## src/rtl/async_pkg.sv

```systemverilog
// Shared dual-rail link types, encoding helpers and the token-source FSM states.
package async_pkg;

    localparam int RAIL_NUM = 2;

    typedef enum logic {
        ENC_TP = 1'b0,
        ENC_FP = 1'b1
    } enc_e;

    typedef logic [RAIL_NUM-1:0] dr_t;

    typedef enum logic [2:0] {
        ST_IDLE     = 3'd0,
        ST_ISSUE    = 3'd1,
        ST_WAIT_ACK = 3'd2,
        ST_RTZ      = 3'd3,
        ST_WAIT_RTZ = 3'd4,
        ST_PAUSE    = 3'd5,
        ST_DONE     = 3'd6
    } state_e;

    // Rail 1 carries logic 1, rail 0 carries logic 0.
    function automatic dr_t dr_encode(input logic b);
        return b ? 2'b10 : 2'b01;
    endfunction

    function automatic dr_t dr_toggle(input dr_t d, input logic b);
        return d ^ dr_encode(b);
    endfunction

endpackage

```

## src/rtl/recur_tp_src_ack_sync.sv

```systemverilog
// Generic multi-flop synchroniser for a single asynchronous control bit.
module ack_sync #(
    parameter int STAGES = 2
) (
    input  logic clk,
    input  logic rst,
    input  logic i_d,
    output logic o_q
);

    logic [STAGES-1:0] r_chain;

    // Synchroniser shift chain, cleared by reset
    always_ff @(posedge clk or posedge rst) begin
        if (rst) begin
            r_chain <= '0;
        end else begin
            r_chain <= {r_chain[STAGES-2:0], i_d};
        end
    end

    assign o_q = r_chain[STAGES-1];

endmodule

```

## src/rtl/recur_tp_src.sv

```systemverilog
// Clocked K-th order additive recurrence source driving a dual-rail
// asynchronous link in two-phase or four-phase signalling.
module recur_tp_src
    import async_pkg::*;
#(
    parameter int                     WIDTH       = 32,
    parameter int                     ORDER       = 2,
    parameter logic [ORDER*WIDTH-1:0] SEED        = (ORDER*WIDTH)'(1) << (WIDTH*(ORDER-1)),
    parameter string                  ENC         = "TP",
    parameter int                     N_TERMS     = 0,
    parameter int                     SYNC_STAGES = 2
) (
    input  logic                           clk,
    input  logic                           rst,
    input  logic                           start,
    input  logic                           ack_i,
    output logic [WIDTH-1:0][RAIL_NUM-1:0] out,
    output logic [RAIL_NUM-1:0]            c_out,
    output logic                           busy,
    output logic                           done
);

    localparam enc_e        ENC_SEL = (ENC == "FP") ? ENC_FP : ENC_TP;
    localparam bit          IS_FP   = (ENC_SEL == ENC_FP);
    localparam int          SW      = WIDTH + 2;
    localparam logic [31:0] N_LIM   = 32'(N_TERMS);

    state_e           r_state;
    state_e           w_state_nxt;
    logic [WIDTH-1:0] r_hist [ORDER];
    logic [ORDER-1:0] r_hcar;
    logic [31:0]      r_cnt;
    logic             r_phase;
    logic             w_ack_s;
    logic             w_ack_hit;
    logic [SW-1:0]    w_sum;
    logic [31:0]      w_cnt_chk;
    logic             w_take;
    logic             w_check;
    logic             w_go_done;
    logic             w_go_pause;
    logic             w_restart;

    ack_sync #(
        .STAGES(SYNC_STAGES)
    ) u_ack_sync (
        .clk(clk),
        .rst(rst),
        .i_d(ack_i),
        .o_q(w_ack_s)
    );

    // Two-phase acks are edges relative to the expected phase; four-phase acks are levels.
    assign w_ack_hit = IS_FP ? w_ack_s : (w_ack_s ^ r_phase);

    // Next recurrence term over the whole history window, with two guard bits
    always_comb begin
        w_sum = '0;
        for (int i = 0; i < ORDER; i++) begin
            w_sum = w_sum + SW'(r_hist[i]);
        end
    end

    // FSM state register
    always_ff @(posedge clk or posedge rst) begin
        if (rst) begin
            r_state <= ST_IDLE;
        end else begin
            r_state <= w_state_nxt;
        end
    end

    // Next-state decode and handshake strobes
    always_comb begin
        w_state_nxt = r_state;
        w_take      = 1'b0;
        w_check     = 1'b0;
        w_cnt_chk   = r_cnt;
        w_go_done   = 1'b0;
        w_go_pause  = 1'b0;
        w_restart   = 1'b0;
        case (r_state)
            ST_IDLE: begin
                if (start) w_state_nxt = ST_ISSUE;
                else       w_state_nxt = ST_IDLE;
            end
            ST_ISSUE: begin
                w_state_nxt = ST_WAIT_ACK;
            end
            ST_WAIT_ACK: begin
                if (w_ack_hit) begin
                    w_take = 1'b1;
                    if (IS_FP) begin
                        w_state_nxt = ST_RTZ;
                    end else begin
                        // The count increments on this same edge, so test its next value.
                        w_check   = 1'b1;
                        w_cnt_chk = r_cnt + 32'd1;
                    end
                end else begin
                    w_state_nxt = ST_WAIT_ACK;
                end
            end
            ST_RTZ: begin
                w_state_nxt = ST_WAIT_RTZ;
            end
            ST_WAIT_RTZ: begin
                if (!w_ack_s) w_check     = 1'b1;
                else          w_state_nxt = ST_WAIT_RTZ;
            end
            ST_PAUSE: begin
                if (start) w_state_nxt = ST_ISSUE;
                else       w_state_nxt = ST_PAUSE;
            end
            ST_DONE: begin
                if (!start) begin
                    w_state_nxt = ST_IDLE;
                    w_restart   = 1'b1;
                end else begin
                    w_state_nxt = ST_DONE;
                end
            end
            default: begin
                w_state_nxt = ST_IDLE;
            end
        endcase
        if (w_check) begin
            if ((N_TERMS != 0) && (w_cnt_chk == N_LIM)) begin
                w_state_nxt = ST_DONE;
                w_go_done   = 1'b1;
            end else if (!start) begin
                w_state_nxt = ST_PAUSE;
                w_go_pause  = 1'b1;
            end else begin
                w_state_nxt = ST_ISSUE;
            end
        end else begin
            w_go_done  = 1'b0;
            w_go_pause = 1'b0;
        end
    end

    // Token rails, status flags, history window, phase and term count
    always_ff @(posedge clk or posedge rst) begin
        if (rst) begin
            out     <= '0;
            c_out   <= '0;
            busy    <= 1'b0;
            done    <= 1'b0;
            r_phase <= 1'b0;
            r_cnt   <= '0;
            r_hcar  <= '0;
            for (int i = 0; i < ORDER; i++) begin
                r_hist[i] <= SEED[i*WIDTH +: WIDTH];
            end
        end else begin
            if (r_state == ST_ISSUE) begin
                busy <= 1'b1;
                for (int b = 0; b < WIDTH; b++) begin
                    out[b] <= IS_FP ? dr_encode(r_hist[0][b]) : dr_toggle(out[b], r_hist[0][b]);
                end
                c_out <= IS_FP ? dr_encode(r_hcar[0]) : dr_toggle(c_out, r_hcar[0]);
            end else if (r_state == ST_RTZ) begin
                out   <= '0;
                c_out <= '0;
            end
            if (w_take) begin
                r_cnt   <= r_cnt + 32'd1;
                r_phase <= IS_FP ? r_phase : ~r_phase;
                for (int i = 0; i < ORDER-1; i++) begin
                    r_hist[i] <= r_hist[i+1];
                end
                r_hist[ORDER-1] <= w_sum[WIDTH-1:0];
                r_hcar          <= {(|w_sum[SW-1:WIDTH]), r_hcar[ORDER-1:1]};
            end
            if (w_go_done) begin
                done <= 1'b1;
                busy <= 1'b0;
            end else if (w_go_pause) begin
                busy <= 1'b0;
            end
            if (w_restart) begin
                done   <= 1'b0;
                r_cnt  <= '0;
                r_hcar <= '0;
                for (int i = 0; i < ORDER; i++) begin
                    r_hist[i] <= SEED[i*WIDTH +: WIDTH];
                end
            end
        end
    end

endmodule

```

## config.mk

```make
export PLATFORM = ihp-sg13g2
export DESIGN_NAME = recur_tp_src
export DESIGN_NICKNAME = d
export VERILOG_FILES = /design/src/rtl/async_pkg.sv /design/src/rtl/recur_tp_src_ack_sync.sv /design/src/rtl/recur_tp_src.sv
export SDC_FILE = /design/constraint.sdc
export NUM_CORES = 1
export LEC_CHECK = 0
export BUFFER_PORTS_ARGS = -buffer_cell sg13g2_buf_2
export CAP_MARGIN = 25
export CORE_MARGIN = 22
export CORE_UTILIZATION = 40
export CTS_CLUSTER_DIAMETER = 100
export DETAILED_ROUTE_END_ITERATION = 7
export PLACE_DENSITY = 0.61
export SETUP_SLACK_MARGIN = 0.1
export SLEW_MARGIN = 20
export SYNTH_ARGS = -nofsm -noshare
export SYNTH_HDL_FRONTEND = slang
export SYNTH_SLANG_ARGS = --single-unit
```

## constraint.sdc

```tcl
create_clock -name clk -period 3.95 [get_ports clk]
set_clock_uncertainty 0.15 [all_clocks]
set_input_delay 0.1975 -clock clk [delete_from_list [all_inputs] [get_ports clk]]
set_output_delay 0.1975 -clock clk [all_outputs]
set_load 0.01 [all_outputs]
```

[After elaboration in Yosys (flattened, before gate mapping)]
Cells that the tools add are included.
Storage, ports and cells
  flip-flop bits (word level): 140
  input port bits: 4
  output and inout bits: 68
  logic and storage cells: 149
Operators by class
  $add $sub $neg: 1
  equal/unequal tests: 8
  muxes and demuxes: 58
  bitwise gates (word level): 35
  reductions and logical operators: 6
Operators by type and width (count)
  64-bit two-way mux: 4
  2-bit two-way mux: 37
  2-bit XOR: 33
  32-bit by 32-bit adder with 33-bit output: 1
  3-bit case mux with 7 select lines: 1
  3-bit two-way mux: 5
  1-bit two-way mux: 10
  3-bit equality test, second input constant: 3
  3-bit by 2-bit equality test with 1-bit output, second input constant: 2
  2-bit nonzero test: 3
  3-bit by 1-bit equality test with 1-bit output, second input constant: 1
  3-bit logical NOT: 1
  3-bit by 2-bit inequality test with 1-bit output, second input constant: 1
  3-bit inequality test, second input constant: 1
  1-bit case mux with 2 select lines: 1
  2-bit AND reduction: 1
  2-bit OR reduction: 1
  1-bit inverter: 1
  1-bit XOR: 1

[Depth between registers and ports, before layout]
Gate-level depths: netlist (run 1).
  word-level depth: 5
  gate-level depth with buffers: 17
  mapped depth without buffers: 12

[By module]
From an unflattened synthesis (run 1), not the netlist that was laid out.
Unflattened totals
  cell total of the unflattened synthesis: 1028
  area, all modules: 14948.5 um^2
Modules (own cells, without submodules)
  recur_tp_src: instances 1, cells each 1025, area each 14843.3 um^2
  ack_sync: instances 1, cells each 3, area each 105.2 um^2

[Worst setup path before layout (run 1)]
No wires, ideal clock.
  path type: reg-to-reg
  start point: register r_hist[32] (netlist name)
  end point: register r_hist[31] (netlist name)
  arrival: 1.940 ns
  data required time: 3.675 ns
  path slack: 1.735 ns
  stages on the path, launching flop included: 17
  path buffers: 4
  clock period less this slack: 2.215 ns
  cells stage by stage: dfrbpq_1 nor2b_2 a21oi_2 a221oi_1 buf_2 a21oi_2 o21ai_1 a221oi_1 buf_4 o21ai_1 buf_1 o21ai_1 a221oi_1 or3_1 buf_8 xor2_1 o21ai_1
Between the ends
  cells in the longest elaborated chain, start to end: 3
RTL lines
  from (decl): line recur_tp_src.sv:30  | logic [WIDTH-1:0] r_hist [ORDER];
  from (signal, indexed assignment): line recur_tp_src.sv:154  | r_hist[i] <= SEED[i*WIDTH +: WIDTH];
  from (signal, indexed assignment): line recur_tp_src.sv:171  | r_hist[i] <= r_hist[i+1];
  from (signal, indexed assignment): line recur_tp_src.sv:173  | r_hist[ORDER-1] <= w_sum[WIDTH-1:0];
  32-bit by 32-bit adder with 33-bit output: line recur_tp_src.sv:60  | w_sum = w_sum + SW'(r_hist[i]);
  64-bit two-way mux: line recur_tp_src.sv:167  | if (w_take) begin
  64-bit two-way mux: line recur_tp_src.sv:182  | if (w_restart) begin
Every way passes these cells. The select of a mux whose other input is x is not followed.
A chain may end at the register's enable or synchronous reset.

[Final worst setup path (run 1)]
Ends and elaborated chain as after synthesis.

==> qor.yml, run 1 <==
die:
  rows: 50
  ios: 72
  initial_core_util: 0.409
  dieWidth_um: 237
  dieArea_um2: 56300
  die_h_um: 237
  nWellTaps: 0
  core_area_um2: 36500
yosys:
  synthFlopType: "dfrbpq_1"
  ys_warn_count: 1
  syn_nets: 1042
  yosysUniqueCellTypes: 34
  synth_area_leaders: "dfrbpq_1 46%, o21ai_1 9.0%, nand2_1 7.7%, a21oi_1 7.0%, nor3_1 4.7%"
  synth.avg_cell_area_um2: 14.4
  synth_top_area_cell: "dfrbpq_1"
  synth.top_cell.area_share: 0.456
  syn_inst: 1038
  synth_area_um2: 14900
  yosysSeqAreaShare: 0.456
  ys_ff_latch: 139
clocking:
  cts_setup_buffers: 0
  clkLatencyLatePin_ns: 0.37
  cts_root_buf: "buf_8"
  h-tree-depth: 5
  cts_buffers: 49
  clock_path_buffers: 3
  numClockSinks: 139
  clkTransAtPathRegs_ns: 0.03
  tritoncts: "built"
outcome:
  status: "finished with violations"
  violations: "max-fanout violations"
drt:
  wl_metal3_um: 13000
  wl_um: 27600
  wl_metal2_um: 14100
  route.detailed.drc: 0
  dr.pass1.iters: 5
  vias: 7223
  drt_iter0_markers: 274
  detail_route.vias_per_cell: 6.21
  metal4_length_um: 399
  wl_per_cell_um: 23.7
  ant_nets: 0
place:
  place_area_um2: 15300
  dp_hpwl_um: 20700
  pre_cts_ws_ns: 1.10
  port_buffers: 70
  routabilityCongestion: 0.493
timing:
  fmax_mhz: 349
  worstMarginPinSlew_ns: 0.481
  layout_setup_ws_ns: 1.09
  finalHoldViolations: 0
  min_period_ns: 2.86
  drv_fanout: 1
  period_share: 0.725
  slew_violations: 0
  setup-violations-final: 0
  final.setup.tns_ns: 0
  rsz0062_at_grt: "false"
  max-slew-margin-rel: 0.808
final_layout:
  diodes: 0
  final_design_area_no_fill_um2: 16900
  multi_input_area_um2: 6880
  num-fill-cells: 2214
  syn2layout_area_growth_pct: 13.5
  seqCellArea_um2: 6810
  nets: 1158
  drive_gt1_frac: 0.107
power:
  comb_power_share: 0.270
  power.switching_uw: 1980
  switching_share: 0.299
  leakagePower_uw: 1.31
  intPower_uw: 4650
  pwr-share-clk: 0.260
  power.sequential.fraction: 0.470
  ir_drop_uv: 8270
  power.density_nw_per_um2: 392
global_route:
  grt_pass1_vias: 7291
  antenna_found_initial: 0
  grt_pass1_wl_um: 45200
  grt_overflow_total: 0
  grt_max_degree: 17
  grtUsageTotal: 0.0668
worst_setup_path:
  worstPathRequired_ns: 4.04
  setup.worst_path.end_class: "flip-flop"
  critPathArrivalTime_ns: 2.96
  crit_type: "reg -> reg"
  setup.worst_path.start_class: "flip-flop"
  worst-path-max-fanout: 7
worst_hold_path:
  hold_path_class: "in -> async"
job:
  max-cap-violations: 0
## layout by cell type, fill, tap and decap left out, types with 13 or more instances in the layout
cell type and instances:
a21o_1 20, or2_1 16, xnor2_1 30, a21oi_1 116
and2_1 20, inv_1 69, buf_8 33, nor2_1 40
buf_1 97, a221oi_1 16, buf_16 16, nand2_1 159
dfrbpq_1 139, nor3_1 78, nand3_1 20, or3_1 13
o21ai_1 148, buf_2 70
## synthesized netlist by cell type (7+ instances only)
master,instances
a21o_1,20
a21oi_1,116
a221oi_1,16
a22oi_1,8
and2_1,20
buf_1,78
buf_2,13
buf_4,8
dfrbpq_1,139
inv_1,58
nand2_1,159
nand3_1,20
nand3b_1,7
nor2_1,40
nor3_1,78
o21ai_1,148
or2_1,16
or3_1,13
xnor2_1,30
xor2_1,8
## kinds of logic after synthesis
group | after synthesis | synth area share
other | 1 | 0.000486
XOR/XNOR | 38 | 0.0369
flip-flops | 139 | 0.456
AO/OA/AOI/OAI | 310 | 0.201
multiplexers | 3 | 0.00365
buffers and inverters | 162 | 0.0826
AND/OR/NAND/NOR | 385 | 0.219
## cell type report
class / instances / area share
Sequential cell: 139 / 0.402
Tie cell: 1 / 0.000428
Clock buffer: 49 / 0.0888
Clock inverter: 11 / 0.00353
Multi-Input combinational cell: 736 / 0.406
Timing Repair Buffer: 169 / 0.0809
Inverter: 58 / 0.0186
## path summary, 6_finish.rpt
path | startpoint | endpoint | slack [ns] | depth (start not counted)
hold / removal | rst | out[63] | 0.02 | 2
max in group asynchronous | rst | out[38] | 2.63 | 6
min in group clk | u_ack_sync.r_chain[0] | u_ack_sync.r_chain[1] | 0.04 | 0
setup reg to reg | r_hist[32] | r_hist[31] | 1.09 | 12
setup / recovery | r_hist[32] | r_hist[31] | 1.09 | 12
hold reg to reg | u_ack_sync.r_chain[0] | u_ack_sync.r_chain[1] | 0.04 | 0
## critical path, stage by stage, from the launching register on
cell and delay, ns:
dfrbpq_1 0.22, nor2b_2 0.15, a21oi_2 0.11, a221oi_1 0.43
a21oi_2 0.18, o21ai_1 0.19, a221oi_1 0.22, o21ai_1 0.37
o21ai_1 0.13, a221oi_1 0.20, or3_1 0.19, xor2_1 0.12
o21ai_1 0.07
## repair_timing
item                                    4_1_cts  5_1_grt
endpoints found under the setup margin        0        0
endpoints found under the hold margin         4        0
resized for setup                             0        0
hold buffers                                  2        0
## metal layers
layer	global-route usage	vias up	part of all wire
Metal5	0	-	0.0021
Metal2	0.155	3262	0.51
Metal1	-	3874	-
Metal4	0	3	0.014
Metal3	0.116	84	0.47
## power groups by stage
| stage | clock [µW] | sequential (µW) | combinational [µW] |
|---|---|---|---|
| 6_report | 1720 | 3120 | 1790 |
| 5_1_grt | 1820 | 3190 | 2050 |
| 4_1_cts | 1740 | 3120 | 1820 |
| 3_5_place_dp | 0 | 3140 | 1800 |
| 3_3_place_gp | 0 | 3120 | 1780 |
| 2_1_floorplan | 0 | 2980 | 1430 |
## registers in the layout (all words and copies together), names as in the netlist
signal	count
out	64
r_phase	1
c_out	2
r_hcar	2
u_ack_sync.r_chain	2
r_state	3
busy	1
r_hist	64
## metrics by stage
stage	total power, µW	hold WS [ns]	util	cells
2_1_floorplan	4410	0.0336	-	1038
3_3_place_gp	4900	0.0374	0.421	1101
3_5_place_dp	4940	0.0384	0.421	1101
4_1_cts	6690	0.0451	0.465	1163
5_1_grt	7070	0.0521	0.465	1163
6_report	6630	0.0234	0.465	1163
No activity file was read; power rests on OpenSTA's default activity.
==> run 2, diff against run 1 <==
Clock period 3.95 ns to 2.9 ns, I/O delays scaled along.
==> qor.yml, run 2 (synthesis gave the netlist of run 1 again) <==
worst_setup_path:
  worst-path-max-fanout: 6  # -1
  cp_num_buf_inv: 3  # +3
  crit_type: "reg -> reg"
  setup.worst_path.end_class: "flip-flop"
  r2r_start: "r_hist[35]"
  worstPathRequired_ns: 3.00  # -1.04 ns
  critical_path.top_delay_family: "compound AO/OA/AOI/OAI gates"
  setup.worst_path.start_class: "flip-flop"
  reg2reg_slack_ns: 0.43  # -0.66 ns
  timing.rr.end: "r_hist[22]"
  path_cells: "buf_1, a221oi_1, a221oi_1, buf_2, buf_1, a21o_1, a221oi_1, nor3_1, a21o_1, nand4_1, and3_1, o21ai_1, nand4_1, nand3b_1"
  ff2ff_path_depth: 14  # +2
  critPathMaxStageDelay_ns: 0.27  # -0.16 ns
  crit_top_cell: "a221oi_1"
  worst_path_max_delay_cell: "nor3_1"
  critPathArrivalTime_ns: 2.58  # -0.38 ns
timing:
  period_share: 0.853  # +0.128
  min_period_ns: 2.47  # -0.391 ns
  setup-violations-final: 0  # unchanged
  layout_setup_ws_ns: 0.427  # -0.659 ns
  rsz0062_at_grt: "false"
  slew_violations: 0  # unchanged
  max-slew-margin-rel: 0.828  # +0.0194
  drv_fanout: 1  # unchanged
  final.setup.tns_ns: 0  # unchanged
  worstMarginPinSlew_ns: 0.432  # -0.0487 ns
  finalHoldViolations: 0  # unchanged
  fmax_mhz: 404  # +16%
clocking:
  tritoncts: "built"
  clock_path_buffers: 3  # unchanged
  cts_buffers: 49  # unchanged
  clkLatencyLatePin_ns: 0.38  # about the same
  h-tree-depth: 5  # unchanged
  numClockSinks: 139  # unchanged
  clkTransAtPathRegs_ns: 0.03  # about the same
  cts_root_buf: "buf_8"
  post_cts_resized: 0  # unchanged
power:
  leakagePower_uw: 1.31  # about the same
  power.density_nw_per_um2: 532  # +36%
  ir_drop_uv: 15800  # +91%
die:
  ios: 72  # unchanged
  dieArea_um2: 56300  # unchanged
  die_h_um: 237  # unchanged
  initial_core_util: 0.409  # unchanged
  rows: 50  # unchanged
  dieWidth_um: 237  # unchanged
  nWellTaps: 0  # unchanged
  core_area_um2: 36500  # unchanged
outcome:
  violations: "max-fanout violations"
  status: "finished with violations"
worst_hold_path:
  hold_depth: 0
  hold_path_class: "reg -> reg"
  min-delay-start: "u_ack_sync.r_chain[0]"
  whs_endpoint: "u_ack_sync.r_chain[1]"
final_layout:
  nets: 1169  # +0.95%
  final_cell_mix: "159 x nand2_1, 148 x o21ai_1, 139 x dfrbpq_1"
  top_regs: "out (64), r_hist (64), r_state (3)"
  layout_commonest_cell: "nand2_1"
  diodes: 0  # unchanged
  syn2layout_area_growth_pct: 14.1
  drive_gt1_frac: 0.110  # +0.00326
  num-fill-cells: 2203  # -0.50%
drt:
  dr.pass1.iters: 4  # -1
  detail_route.vias_per_cell: 6.17  # -0.61%
  wl_um: 28200  # +2.0%
  route.detailed.drc: 0  # unchanged
  ant_nets: 0  # unchanged
  wl_per_cell_um: 24.0  # +1.0%
  drt_iter0_markers: 357  # +30%
  vias: 7247  # +0.33%
global_route:
  grt_pass1_wl_um: 45500  # +0.80%
  grtUsagemetal3: 0.115  # -0.00117
  grt_pass1_vias: 7193  # -1.3%
  grt_overflow_total: 0  # unchanged
  busiest_layer: "Metal2"
  grt_max_degree: 17  # unchanged
  antenna_found_initial: 0  # unchanged
  globalRoutemetal4Util: 0.000237  # +0.000237
  metal2_usage: 0.163  # +0.00773
  grtUsageTotal: 0.0682  # +0.00142
place:
  port_buffers: 70  # unchanged
  routabilityCongestion: 0.491  # -0.30%
  dp_hpwl_um: 20900  # +1.0%
  pre_cts_ws_ns: 0.180  # -0.919 ns
job:
  max-cap-violations: 0  # unchanged
## run 2: metal layers
layer	vias up	part of all wire	routed length, µm
Metal1	3899	-	-
Metal2	3266	0.52	14500
Metal3	80	0.47	13200
Metal4	2	0.014	381
Metal5	-	0.00085	24
## run 2: where the power goes
group / internal [µW] / switching, µW / total [µW]
combinational: 1010 / 1460 / 2460
clock: 1650 / 711 / 2360
sequential: 3690 / 557 / 4250
total: 6340 / 2720 / 9070
## run 2: how the worst max path moves through the flow
stage                     cells past startpoint         end  slack (ns)  startpoint
after floorplan                              16  r_hist[31]        0.69  r_hist[32]
after global placement                       12  r_hist[31]        0.29  r_hist[32]
after CTS                                    12  r_hist[31]        0.18  r_hist[32]
final                                        14  r_hist[22]        0.43  r_hist[35]
after detailed placement                     12   r_hcar[1]        0.18  r_hist[32]
after global routing                         14  r_hist[31]        0.16  r_hist[45]
## run 2: through the flow
stage	util	cells	total power, µW	hold slack, ns	instance area, µm²
2_1_floorplan	-	1038	5990	0.0272	14900
3_3_place_gp	0.422	1104	6690	0.0348	15400
3_5_place_dp	0.422	1104	6750	0.0342	15400
4_1_cts	0.465	1166	9130	0.0411	17000
5_1_grt	0.467	1174	9640	0.0431	17000
6_report	0.467	1174	9070	0.0410	17000
## run 2: area by class of cell
class                      instances  area [µm²]  area share
tie                                1        7.26    0.000426
sequential                       139        6810       0.400
multi-input combinational        736        6880       0.404
clock buffer                      49        1500      0.0883
timing repair buffer             180        1460      0.0856
clock inverter                    11        59.9     0.00351
inverter                          58         318      0.0186
## run 2: worst reg2reg max path: stages (launching register included)
cell      delay [ns]
dfrbpq_1        0.22
buf_1           0.14
a221oi_1        0.11
a221oi_1        0.15
buf_2           0.13
buf_1           0.12
a21o_1          0.17
a221oi_1        0.14
nor3_1          0.27
a21o_1          0.16
nand4_1         0.15
and3_1          0.13
o21ai_1         0.12
nand4_1         0.14
nand3b_1        0.06
## run 2: repair_timing
item / in CTS / in global routing
setup buffers: 0 / 8
hold buffers: 2 / 0
endpoints found under the hold margin: 5 / 0
setup endpoints to repair: 0 / 5
==> run 3, diff against run 2 <==
Settings changed: ABC_CLOCK_PERIOD_IN_PS from default to 2900, RECOVER_POWER from default to 25.
==> qor.yml, run 3 (synthesis gave the netlist of run 1 again) <==
drt:
  route.detailed.drc: 0  # unchanged
  wl_per_cell_um: 23.9  # -0.22%
  vias: 7229  # -0.25%
  wl_um: 28100  # -0.22%
  drt_iter0_markers: 356  # -0.28%
  detail_route.vias_per_cell: 6.16  # -0.25%
  ant_nets: 0  # unchanged
  dr.pass1.iters: 4  # unchanged
global_route:
  grtUsageTotal: 0.0682  # unchanged
  globalRoutemetal4Util: 0.000237  # unchanged
  grt_overflow_total: 0  # unchanged
  grt_pass1_wl_um: 45500  # unchanged
  grt_pass1_vias: 7193  # unchanged
  grtUsagemetal3: 0.115  # unchanged
  busiest_layer: "Metal2"
  grt_max_degree: 17  # unchanged
  metal2_usage: 0.163  # unchanged
  antenna_found_initial: 0  # unchanged
worst_hold_path:
  hold_path_class: "reg -> reg"
  min-delay-start: "u_ack_sync.r_chain[0]"
timing:
  max-slew-margin-rel: 0.828  # about the same
  min_period_ns: 2.47  # +0.000582 ns
  fmax_mhz: 404  # about the same
  drv_fanout: 1  # unchanged
  rsz0062_at_grt: "false"
  slew_violations: 0  # unchanged
  setup-violations-final: 0  # unchanged
  fin_hold_ws_ns: 0.0410  # -0.000000300 ns
  final.setup.tns_ns: 0  # unchanged
  finalHoldViolations: 0  # unchanged
  period_share: 0.853  # about the same
  worstMarginPinSlew_ns: 0.432  # -0.000688 ns
worst_setup_path:
  worst-path-max-fanout: 6  # unchanged
  crit_type: "reg -> reg"
  worstPathRequired_ns: 3.00  # about the same
  endpoint: "r_hist[22]"
  critical_path.top_delay_family: "compound AO/OA/AOI/OAI gates"
  crit_cells: 14  # unchanged
  cp_num_buf_inv: 3  # unchanged
  setup.worst_path.start_class: "flip-flop"
  reg2reg_slack_ns: 0.43  # about the same
  critPathArrivalTime_ns: 2.58  # about the same
  r2r_start: "r_hist[35]"
  ff2ff_path_depth: 14  # unchanged
  worst_path_max_delay_cell: "nor3_1"
  timing.rr.end: "r_hist[22]"
  crit_top_cell: "a221oi_1"
  cp-startpoint: "r_hist[35]"
  critPathMaxStageDelay_ns: 0.27  # about the same
  setup.worst_path.end_class: "flip-flop"
  path_cells: "buf_1, a221oi_1, a221oi_1, buf_2, buf_1, a21o_1, a221oi_1, nor3_1, a21o_1, nand4_1, and3_1, o21ai_1, nand4_1, nand3b_1"
final_layout:
  diodes: 0  # unchanged
  syn2layout_area_growth_pct: 14.1  # about the same
  utilization: 0.467  # about the same
  top_regs: "out (64), r_hist (64), r_state (3)"
  final_cell_mix: "159 x nand2_1, 148 x o21ai_1, 139 x dfrbpq_1"
  layout_commonest_cell: "nand2_1"
  nets: 1169  # unchanged
  drive_gt1_frac: 0.108  # -0.00170
outcome:
  status: "finished with violations"
  violations: "max-fanout violations"
die:
  initial_core_util: 0.409  # unchanged
  rows: 50  # unchanged
  die_h_um: 237  # unchanged
  core_area_um2: 36500  # unchanged
  ios: 72  # unchanged
  nWellTaps: 0  # unchanged
  dieWidth_um: 237  # unchanged
  dieArea_um2: 56300  # unchanged
power:
  switching_share: 0.300  # about the same
  intPower_uw: 6340  # about the same
  ir_drop_uv: 15700  # -0.38%
  finalPower_uw: 9070  # about the same
  power.density_nw_per_um2: 532  # about the same
  power.sequential.fraction: 0.469  # about the same
  leakagePower_uw: 1.31  # about the same
  power.switching_uw: 2720  # -0.13%
  pwr-share-clk: 0.260  # about the same
  comb_power_share: 0.272  # about the same
clocking:
  clkTransAtPathRegs_ns: 0.03  # about the same
  clock_path_buffers: 3  # unchanged
  tritoncts: "built"
  cts_buffers: 49  # unchanged
  cts_root_buf: "buf_8"
  numClockSinks: 139  # unchanged
  clkLatencyLatePin_ns: 0.38  # about the same
  h-tree-depth: 5  # unchanged
place:
  routabilityCongestion: 0.491  # unchanged
  port_buffers: 70  # unchanged
  dp_hpwl_um: 20900  # unchanged
job:
  max-cap-violations: 0  # unchanged
[run 3: changes by cell type in the layout (fill, tap and decap cells not counted)]
cell   previous run  this run
buf_1           104       105
buf_2            74        73
inv_1            68        69
inv_2             1         0
[run 3: worst min-delay path by stage]
stage,to,slack [ns],cells past startpoint
floorplan,u_ack_sync.r_chain[0],0.03,0
global placement,u_ack_sync.r_chain[1],0.03,0
detailed placement,u_ack_sync.r_chain[1],0.03,0
CTS,u_ack_sync.r_chain[1],0.04,0
global route,u_ack_sync.r_chain[1],0.04,0
finish,u_ack_sync.r_chain[1],0.04,0
[run 3: metal layers]
metal	share of wire	wire [µm]	up-vias
Metal3	0.47	13300	86
Metal1	-	-	3898
Metal2	0.51	14400	3245
Metal4	0.016	445	0
Metal5	0	0	-
[run 3: layout make-up]
cell class | instances | area [µm²]
repair buffers | 180 | 1460
tie cells | 1 | 7.26
clock buffers | 49 | 1500
multi-input cells | 736 | 6880
clock inverters | 11 | 59.9
flip-flops and latches | 139 | 6810
inverters | 58 | 316
fillers | 2205 | 19400
[run 3: timing repair]
item / CTS / global route
setup buffers: 0 / 8
hold buffers: 2 / 0
endpoints found under the hold margin: 5 / 0
gates resized for setup: 0 / 0
endpoints found under the setup margin: 0 / 5
[run 3: worst reg2reg max path: stages (launching register included)]
cell	delay (ns)
dfrbpq_1	0.22
buf_1	0.14
a221oi_1	0.11
a221oi_1	0.15
buf_2	0.13
buf_1	0.12
a21o_1	0.17
a221oi_1	0.14
nor3_1	0.27
a21o_1	0.16
nand4_1	0.15
and3_1	0.13
o21ai_1	0.12
nand4_1	0.14
nand3b_1	0.06
[run 3: power by group through the flow]
stage / combinational, µW / clock [µW] / sequential [µW]
2_1_floorplan: 1940 / 0 / 4050
3_3_place_gp: 2440 / 0 / 4250
3_5_place_dp: 2480 / 0 / 4270
4_1_cts: 2500 / 2380 / 4250
5_1_grt: 2810 / 2480 / 4350
6_report: 2460 / 2350 / 4250
[run 3: metrics by stage]
step | setup WS, ns | cells | instance area, µm²
final | 0.427 | 1174 | 17000
after global routing | 0.156 | 1174 | 17000
after global placement | 0.292 | 1104 | 15400
after detailed placement | 0.180 | 1104 | 15400
after CTS | 0.182 | 1166 | 17000
after floorplan | 0.685 | 1038 | 14900
